## src/rtl/pipeline_run_controller.sv

```systemverilog
// Run/step sequencer for the five-stage pipeline: drives per-stage enables, stops fetch on HALT and drains.
// All outputs are registered (one-edge latency from any input); stop overrides HALT detection, which overrides start/step.
module pipeline_run_controller #(
    parameter int                   NB_INST      = 32,
    parameter int                   NB_OPCODE    = 6,
    parameter int                   NB_STAGES    = 5,
    parameter int                   NB_CYCLES    = 32,
    parameter int                   DRAIN_CYCLES = 4,
    parameter logic [NB_OPCODE-1:0] HALT_OPCODE  = 6'b111111
) (
    input  logic                 i_CTL_clock,
    input  logic                 i_CTL_reset,
    input  logic                 i_CTL_start,
    input  logic                 i_CTL_step_mode,
    input  logic                 i_CTL_step,
    input  logic                 i_CTL_stop,
    input  logic [NB_INST-1:0]   i_CTL_inst,
    output logic [NB_STAGES-1:0] o_CTL_enable,
    output logic                 o_CTL_busy,
    output logic                 o_CTL_draining,
    output logic                 o_CTL_done,
    output logic [NB_CYCLES-1:0] o_CTL_cycles
);

    localparam int NB_DRAIN = (DRAIN_CYCLES < 1) ? 1 : $clog2(DRAIN_CYCLES + 1);

    localparam logic [NB_STAGES-1:0] EN_ALL   = {NB_STAGES{1'b1}};
    // IF is held off while draining so the PC stays parked on HALT.
    localparam logic [NB_STAGES-1:0] EN_DRAIN = {{(NB_STAGES-1){1'b1}}, 1'b0};

    typedef enum logic [1:0] {
        IDLE  = 2'd0,
        RUN   = 2'd1,
        DRAIN = 2'd2,
        DONE  = 2'd3
    } state_t;

    state_t              state;
    logic                mode;
    logic [NB_DRAIN-1:0] drain_cnt;

    logic advance;
    logic halt_hit;
    logic any_enable;
    logic unused_inst;

    assign advance    = ~mode | i_CTL_step;
    assign any_enable = |o_CTL_enable;
    assign halt_hit   = o_CTL_enable[0] &&
                        (i_CTL_inst[NB_INST-1 -: NB_OPCODE] == HALT_OPCODE);

    // Only the opcode field is decoded.
    assign unused_inst = ^i_CTL_inst[NB_INST-NB_OPCODE-1:0];

    always_ff @(posedge i_CTL_clock or posedge i_CTL_reset) begin
        if (i_CTL_reset) begin
            state          <= IDLE;
            mode           <= 1'b0;
            drain_cnt      <= '0;
            o_CTL_enable   <= '0;
            o_CTL_busy     <= 1'b0;
            o_CTL_draining <= 1'b0;
            o_CTL_done     <= 1'b0;
            o_CTL_cycles   <= '0;
        end else begin
            if (any_enable && !(&o_CTL_cycles))
                o_CTL_cycles <= o_CTL_cycles + NB_CYCLES'(1);

            case (state)
                IDLE, DONE: begin
                    if (i_CTL_start) begin
                        state          <= RUN;
                        mode           <= i_CTL_step_mode;
                        o_CTL_cycles   <= '0;
                        o_CTL_enable   <= i_CTL_step_mode ? '0 : EN_ALL;
                        o_CTL_busy     <= 1'b1;
                        o_CTL_draining <= 1'b0;
                        o_CTL_done     <= 1'b0;
                    end
                end

                RUN: begin
                    if (i_CTL_stop) begin
                        state          <= IDLE;
                        o_CTL_enable   <= '0;
                        o_CTL_busy     <= 1'b0;
                        o_CTL_draining <= 1'b0;
                    end else if (halt_hit) begin
                        if (DRAIN_CYCLES == 0) begin
                            state        <= DONE;
                            o_CTL_enable <= '0;
                            o_CTL_busy   <= 1'b0;
                            o_CTL_done   <= 1'b1;
                        end else begin
                            state          <= DRAIN;
                            drain_cnt      <= NB_DRAIN'(DRAIN_CYCLES);
                            o_CTL_enable   <= advance ? EN_DRAIN : '0;
                            o_CTL_draining <= 1'b1;
                        end
                    end else begin
                        o_CTL_enable <= advance ? EN_ALL : '0;
                    end
                end

                DRAIN: begin
                    if (i_CTL_stop) begin
                        state          <= IDLE;
                        o_CTL_enable   <= '0;
                        o_CTL_busy     <= 1'b0;
                        o_CTL_draining <= 1'b0;
                    end else if (any_enable && drain_cnt == NB_DRAIN'(1)) begin
                        state          <= DONE;
                        drain_cnt      <= '0;
                        o_CTL_enable   <= '0;
                        o_CTL_busy     <= 1'b0;
                        o_CTL_draining <= 1'b0;
                        o_CTL_done     <= 1'b1;
                    end else begin
                        // Stalled step-mode cycles do not consume drain credit.
                        if (any_enable)
                            drain_cnt <= drain_cnt - NB_DRAIN'(1);
                        o_CTL_enable <= advance ? EN_DRAIN : '0;
                    end
                end

                default: begin
                    state        <= IDLE;
                    o_CTL_enable <= '0;
                end
            endcase
        end
    end

endmodule

```

## config.mk

```make
export PLATFORM = asap7
export DESIGN_NAME = pipeline_run_controller
export DESIGN_NICKNAME = d
export VERILOG_FILES = /design/src/rtl/pipeline_run_controller.sv
export SDC_FILE = /design/constraint.sdc
export NUM_CORES = 1
export LEC_CHECK = 0
export ABC_AREA = 1
export BUFFER_PORTS_ARGS = -buffer_cell BUFx3_ASAP7_75t_R
export CELL_PAD_IN_SITES_DETAIL_PLACEMENT = 1
export CELL_PAD_IN_SITES_GLOBAL_PLACEMENT = 1
export CORE_MARGIN = 1.2
export CORE_UTILIZATION = 30
export CORNER = WC
export DETAILED_ROUTE_END_ITERATION = 8
export PLACE_DENSITY = 0.61
export SYNTH_ARGS = -nofsm -noshare
export SYNTH_HDL_FRONTEND = slang
export SYNTH_SLANG_ARGS = --single-unit
```

## constraint.sdc

```tcl
# times in ps, capacitances in fF
create_clock -name i_CTL_clock -period 940 [get_ports i_CTL_clock]
set_input_delay 188 -clock i_CTL_clock [delete_from_list [all_inputs] [get_ports i_CTL_clock]]
set_output_delay 188 -clock i_CTL_clock [all_outputs]
set_load 2 [all_outputs]
```

; ---- Yosys cells after proc, flatten, opt, wreduce, memory -nomap -nowiden
; Cells that the tools add are included.
[totals]
regBits = 46
latch_bits = 0
ram_bits = 0
rom_bits = 0
inputBits = 38
wordCells = 77
memories = 0
[classes]
addsub = 2
multipliers = 0
n_div = 0
n_lt_le_gt_ge = 0
n_eq_ne = 14
shifts = 0
n_mux = 36
bitwise = 2
reduce_logical = 15
[op_table]
columns = operator, count
row1 = 32-bit 2-to-1 mux, 3
row2 = 5-bit 2-to-1 mux, 8
row3 = "32-bit by 1-bit adder with 32-bit output, second input constant", 1
row4 = 32-bit AND reduction, 1
row5 = 3-bit 2-to-1 mux, 5
row6 = 5-bit case mux with 3 select lines, 1
row7 = "2-bit inequality test, second input constant", 6
row8 = 2-bit 2-to-1 mux, 5
row9 = 1-bit 2-to-1 mux, 9
row10 = "3-bit inequality test, second input constant", 3
row11 = "6-bit equality test, second input constant", 1
row12 = 1-bit case mux with 3 select lines, 2
row13 = 2-bit case mux with 3 select lines, 1
row14 = 3-bit case mux with 2 select lines, 1
row15 = 3-bit AND reduction, 2
row16 = 5-bit AND reduction, 1
row17 = 5-bit OR reduction, 1
row18 = "2-bit equality test, second input constant", 2
row19 = 4-bit AND reduction, 1
row20 = 2-bit nonzero test, 2
row21 = "3-bit by 1-bit equality test with 1-bit output, second input constant", 1
row22 = 1-bit logical AND, 3
row23 = "3-bit by 1-bit subtractor with 3-bit output, second input constant", 1
row24 = "2-bit by 1-bit equality test with 1-bit output, second input constant", 1
row25 = other kinds (7), 7

; ---- Logic depth before layout (Yosys ltp)
; Gate-level depths: netlist of run 1.
[logic_depth]
depth_word = 6
mapped_depth = 10
depth_no_buf = 10

; ---- Worst setup path before layout of run 1
; Ideal clock, no wire load.
[synth_timing]
path_type = register to register
from = reg o_CTL_cycles[0]
to = reg o_CTL_cycles[22]
setup_ps = 35.3
arrival_ps = 420.3
path_slack_ps = 484.3
path_stages_with_launch = 9
synth_period_minus_slack_ps = 455.7
cell_sequence = DFFASRHQNx1 > NOR2x2 > NAND2x2 > NOR2x2 > NAND2x2 > OAI21x1 > INVx4 > NAND2x2 > AND3x2
[synth_via]
elab_chain_cells = 6
elab_cells_between_ends = 7
[synth_rtl]
columns = item, line_no
row1 = "start, declared", 22  ; output logic [NB_CYCLES-1:0] o_CTL_cycles
row2 = "start signal, assigned", 67  ; o_CTL_cycles <= o_CTL_cycles + NB_CYCLES'(1);
row3 = branches (longest 3 deep; another with 32-bit by 1-bit adder with 32-bit output), --
row4 = 32-bit 2-to-1 mux *, 66  ; if (any_enable && !(&o_CTL_cycles))
row5 = 32-bit 2-to-1 mux, 71  ; if (i_CTL_start) begin
row6 = 32-bit 2-to-1 mux *, 69  ; case (state)
; Every way passes the cells marked *.
; A chain may end at the register's enable or synchronous reset.

; ---- Final worst setup path of run 1
; Ends and elaborated chain as after synthesis.

==> results.sh, run 1 <==
export IMPL_min_period_ps=507.5
export IMPL_synth_top_area_share_pct=36.68
export IMPL_seq_area_frac_synth_pct=36.68
export IMPL_design_core_area_um2=143.7
export IMPL_yosysUniqueCellTypes=29
export IMPL_hold_viol=0
export IMPL_hold_path_startpoint="o_CTL_draining$_DFFE_PP0P_"
export IMPL_area_delta_synth_final_pct=20.31
export IMPL_min_path_type="register to register"
export IMPL_status="completed"
export IMPL_nets=486
export IMPL_final_cell_mix="NOR2x1 (59), INVx1 (57), BUFx3 (51)"
export IMPL_netlist_instances=353
export IMPL_yosys_area_top_type="DFFASRHQNx1"
export IMPL_grt_max_degree=31
export IMPL_power_mw=0.1434
export IMPL_cp_common_cell="NAND2x2"
export IMPL_max_freq_mhz=1970
export IMPL_crit_arrival_ps=567
export IMPL_post_drt_via_cell_ratio=5.826
export IMPL_wl_m3_um=484
export IMPL_ant_nets=0
export IMPL_path_cells="NOR2x2, NAND2x2, NOR2x2, NAND2x2, OAI21x1, INVx4, NAND2x2, AND3x2"
export IMPL_tritoncts_num_buffers=5
export IMPL_drc_errors=0
export IMPL_first_iter_violations=65
export IMPL_rsz0062_at_grt="false"
export IMPL_layout_drive_gt1_share_pct=25.28
export IMPL_cp_startpoint="o_CTL_cycles[0]$_DFF_PP0_"
export IMPL_diodes=0
export IMPL_num_rows=44
export IMPL_clk_pin_slew_ps=36
export IMPL_clkLatencyLatePin_ps=83
export IMPL_routed_wirelength_um=951
export IMPL_critical_path_class="register to register"
export IMPL_gp_congestion=0.5529
export IMPL_m4_length_um=47
export IMPL_worst_path_max_fanout=8
export IMPL_endpoint_kind="register"
export IMPL_ios=78
export IMPL_cts_setup_buffers=0
export IMPL_synth_seq_cells=43
export IMPL_cts_max_level=2
export IMPL_die_height_um=14.57
export IMPL_drv_cap=0
export IMPL_p_leak_nw=581.3
export IMPL_r2r_start="o_CTL_cycles[0]$_DFF_PP0_"
export IMPL_dp_hpwl_um=770
export IMPL_final_common_cell="NOR2x1"
export IMPL_max_slew_margin_rel_pct=32.71
export IMPL_die_x_um=14.57
export IMPL_dr_total_vias=3117
export IMPL_syn_cell_area_um2=44.44
export IMPL_slew_viol_final=0
export IMPL_drtPass1Iterations=3
export IMPL_cp_slowest_cell="DFFASRHQNx1"
export IMPL_clock_sinks=43
export IMPL_start_kind="register"
export IMPL_max_clock_path_buffers=2
export IMPL_setup_tns_ps=0
export IMPL_synth_area_top_cells="DFFASRHQNx1 (37%), NOR2x1 (12%), NAND2x1 (8.7%), AOI21x1 (6.0%), INVx1 (5.8%)"
export IMPL_syn_area_per_cell_um2=0.1259
export IMPL_peakVddDrop_mv=0.8778
export IMPL_synth_main_ff_cell="DFFASRHQNx1"
export IMPL_die_area_um2=212.3
export IMPL_grt_pass1_vias=3114
export IMPL_numPortBuffers=51
export IMPL_finalSetupViolCount=0
export IMPL_synth_warnings=1
export IMPL_grtUsageTotal_pct=5.611
export IMPL_skew_ps=4.857
export IMPL_ys_async_sr_fraction_pct=100.0
export IMPL_slowest_delay_ps=125
export IMPL_post_route_period_util_pct=53.99
export IMPL_cts_hold_buf=0
export IMPL_wl_per_cell_um=1.778
export IMPL_m2_length_um=395
export IMPL_critical_path_required_ps=999
export IMPL_cts_resized=0
export IMPL_p_per_area_nw_per_um2=2681
export IMPL_worst_pin_slew_ps=215.3
export IMPL_grt_overflow_total=0
export IMPL_start_util_pct=30.93
export IMPL_grt_pass1_wl_um=1541
export IMPL_cts_tree="done"
export IMPL_cts_root_buf="BUFx4"
[per-layer routing]
metal	global-route usage [%]	share of wire (%)	up-vias
M5	1.205	2.5	0
M7	0	0	-
M2	12.39	42	1739
M3	11.79	51	100
M1	-	-	1246
M4	1.750	4.9	32
M6	0	0	0
[where the power goes]
| part | internal [mW] | switching (mW) |
|---|---|---|
| clock | 0.00837 | 0.0133 |
| combinational | 0.0297 | 0.0466 |
| sequential | 0.0375 | 0.00734 |
[cell type report]
cell class	instances	area, um^2
Clock buffer	6	0.5832
Fill cell	914	90.24
Inverter	62	2.843
Multi-Input combinational cell	240	24.68
Sequential cell	43	16.30
Tap cell	88	2.566
Tie cell	43	1.881
Timing Repair Buffer	53	4.607
[worst paths after layout]
check | cells after the start | endpoint | slack (ps)
min in group asynchronous | 2 | mode$_DFFE_PP0P_ | 116
max | 8 | o_CTL_cycles[22]$_DFF_PP0_ | 433
max reg2reg | 8 | o_CTL_cycles[22]$_DFF_PP0_ | 433
min | 1 | o_CTL_draining$_DFFE_PP0P_ | 82
max in group asynchronous | 3 | o_CTL_cycles[24]$_DFF_PP0_ | 655
min reg2reg | 1 | o_CTL_draining$_DFFE_PP0P_ | 82
[per-stage QoR]
stage	instance area, um^2	util [%]	hold slack [ps]	cells	worst slack (ps)
final	53.46	37.21	82.16	535	432.5
after global routing	53.46	37.21	86.51	535	412.1
after CTS	53.46	37.21	83.04	535	430.5
after detailed placement	52.88	36.80	83.40	529	430.1
after global placement	52.88	36.80	83.21	529	432.0
after floorplan	46.28	-	79.91	395	484.3
[worst max-delay path, delay by kind of cell, from the launching register on]
family	cells	cell delay, ps
simple gates	6	220
flops	1	125
compound gates	1	84
buf+inv	1	50
[registers in the layout, indices dropped and copies added (netlist names)]
name            flops
o_CTL_cycles       32
o_CTL_busy          1
state               2
o_CTL_done          1
o_CTL_enable        2
drain_cnt           3
o_CTL_draining      1
mode                1
[synth_stat cells (all sizes together) (2+ instances only)]
cell type and number:
AND2 17, AND3 9, AND4 6, AO21 13
AOI21 23, AOI22 2, BUF 7, DFFASRHQN 43
INV 62, NAND2 52, NAND3 9, NOR2 68
OA21 10, OAI21 21, OAI22 2, OR2 2
OR4 2
[kinds of logic after synthesis]
logic type,Yosys count,share of synthesized area [%]
flip-flops,43,36.68
buffers and inverters,69,7.677
AND/OR/NAND/NOR,167,37.07
AO/OA/AOI/OAI,72,18.11
other,1,0.09843
XOR/XNOR,1,0.3609
Power figures use the tool's default switching activity.
==> run 2: changes to the inputs <==
Settings changed: PLACE_DENSITY 0.61 to 0.63.
Clock period 940 ps to 410 ps, I/O delays scaled along.
==> run 2 against run 1 <==
Compared with the run above:
- die area unchanged
- final area up 14%
- first-iteration DRC count down 17%
- worst hold slack worse by 60 ps
- fmax up 26%
- critical path depth up 1
==> results.sh, run 2 (synthesized netlist as in run 1, its figures left out) <==
export IMPL_grt_overflow_total=0
export IMPL_fin_util_pct=42.28
export IMPL_rsz0062_at_grt="true"
export IMPL_numPortBuffers=51
export IMPL_drtPass1Iterations=3
export IMPL_tritoncts_num_buffers=5
export IMPL_dr_total_vias=3448
export IMPL_clk_pin_slew_ps=36
export IMPL_clkLatencyLatePin_ps=84
export IMPL_reg_top3="o_CTL_cycles x32, drain_cnt x3"
export IMPL_min_path_type="primary input to asynchronous set/reset pin"
export IMPL_post_place_ws_ps=-3.913
export IMPL_ios=78
export IMPL_cts_max_level=2
export IMPL_cts_root_buf="BUFx4"
export IMPL_layout_drive_gt1_share_pct=38.90
export IMPL_endpoint_kind="register"
export IMPL_num_rows=44
export IMPL_grt_pass1_vias=3521
export IMPL_worst_pin_slew_ps=137.7
export IMPL_final_cell_mix="BUFx2 (68), BUFx3 (61), INVx1 (57)"
export IMPL_top_register="o_CTL_cycles"
export IMPL_r2r_start="o_CTL_cycles[0]$_DFF_PP0_"
export IMPL_area_delta_synth_final_pct=36.71
export IMPL_max_clock_path_buffers=2
export IMPL_p_leak_nw=751.3
export IMPL_final_common_cell="BUFx2"
export IMPL_critical_path_required_ps=464
export IMPL_wl_per_cell_um=1.681
export IMPL_drc_errors=0
export IMPL_skew_ps=4.714
export IMPL_first_iter_violations=54
export IMPL_max_slew_margin_rel_pct=56.96
export IMPL_ant_nets=0
export IMPL_die_area_um2=212.3
export IMPL_grt_max_degree=26
export IMPL_crit_arrival_ps=459
export IMPL_largest_register_ffs=32
export IMPL_worst_path_max_fanout=6
export IMPL_die_x_um=14.57
export IMPL_setup_ws_ps=5.633
export IMPL_die_height_um=14.57
export IMPL_p_per_area_nw_per_um2=5814
export IMPL_min_period_ps=404.4
export IMPL_grtUsageTotal_pct=6.257
export IMPL_cp_startpoint="o_CTL_cycles[0]$_DFF_PP0_"
export IMPL_dp_hpwl_um=848.5
export IMPL_max_freq_mhz=2473
export IMPL_critical_path_class="register to register"
export IMPL_clock_sinks=43
export IMPL_grt_pass1_wl_um=1682
export IMPL_hold_viol=0
export IMPL_drv_cap=0
export IMPL_slew_viol_final=0
export IMPL_status="completed"
export IMPL_post_route_period_util_pct=98.63
export IMPL_finalSetupViolCount=0
export IMPL_worst_r2r_setup_slack_ps=6
export IMPL_start_kind="register"
export IMPL_cts_tree="done"
export IMPL_gp_congestion=0.5375
export IMPL_peakVddDrop_mv=1.429
export IMPL_diodes=0
export IMPL_nets=566
export IMPL_routed_wirelength_um=1034
export IMPL_design_core_area_um2=143.7
export IMPL_start_util_pct=30.93
export IMPL_post_drt_via_cell_ratio=5.607
-- run 2: cell count changes in the layout (fill, tap and decap cells not counted), sizes merged --
cell,delta
BUF,+80
-- run 2: repair_timing --
action / CTS / global route
gates resized for setup: 4 / 13
setup endpoints to repair: 9 / 29
hold buffers: 0 / 0
pin swaps: 6 / 19
setup buffers: 2 / 13
hold endpoints to repair: 0 / 0
-- run 2: path summary, 6_finish.rpt --
path                                              endpoint  cells after the start
worst max-delay path             o_CTL_cycles[6]$_DFF_PP0_                      9
worst min-delay path            o_CTL_cycles[10]$_DFF_PP0_                      2
worst max register to register   o_CTL_cycles[6]$_DFF_PP0_                      9
worst min register to register  o_CTL_draining$_DFFE_PP0P_                      1
max in group asynchronous             state[0]$_DFFE_PP0P_                      3
min in group i_CTL_clock                  mode$_DFFE_PP0P_                      2
-- run 2: metrics by stage --
step / total power [mW] / setup TNS (ps) / instance area, um^2 / std cells / hold slack, ps
finish: 0.3533 / 0 / 60.75 / 615 / 22.17
global route: 0.3712 / -111.4 / 60.75 / 615 / 18.02
CTS: 0.3502 / 0 / 59.18 / 602 / 20.00
detailed placement: 0.2991 / -8.843 / 58.23 / 594 / 84.61
global placement: 0.2970 / 0 / 58.23 / 594 / 82.90
floorplan: 0.2461 / -579.5 / 46.64 / 395 / 79.91
-- run 2: where the power goes --
| group | internal [mW] | switching, mW | total [mW] |
|---|---|---|---|
| Sequential | 0.0860 | 0.0125 | 0.0986 |
| Combinational | 0.0853 | 0.118 | 0.204 |
| Clock | 0.0192 | 0.0311 | 0.0503 |
-- run 2: worst max-delay path, stage by stage (launching register included) --
cell         delay, ps
DFFASRHQNx1        105
NOR2x2              32
NAND2x2             28
NOR2x2              24
NAND2x2             35
OAI21x1             42
INVx4               36
BUFx3               35
NAND3x1             16
AOI21x1             19
-- run 2: cell type report --
| class | instances | area [um^2] |
|---|---|---|
| fillers | 994 | 82.95 |
| multi-input cells | 240 | 25.52 |
| flip-flops and latches | 43 | 16.30 |
| repair buffers | 133 | 11.07 |
| inverters | 62 | 2.843 |
| well taps | 88 | 2.566 |
| tie cells | 43 | 1.881 |
| clock buffers | 6 | 0.5832 |
-- run 2: layer usage --
layer / track usage, % / vias to the layer above / part of all wire (%) / wire (um)
M2: 12.75 / 1923 / 40 / 412
M5: 1.827 / 0 / 2.6 / 27
M6: 0 / 0 / 0 / 0
M7: 0 / - / 0 / 0
M1: - / 1405 / - / -
M3: 13.78 / 88 / 53 / 552
M4: 1.844 / 32 / 4.1 / 42
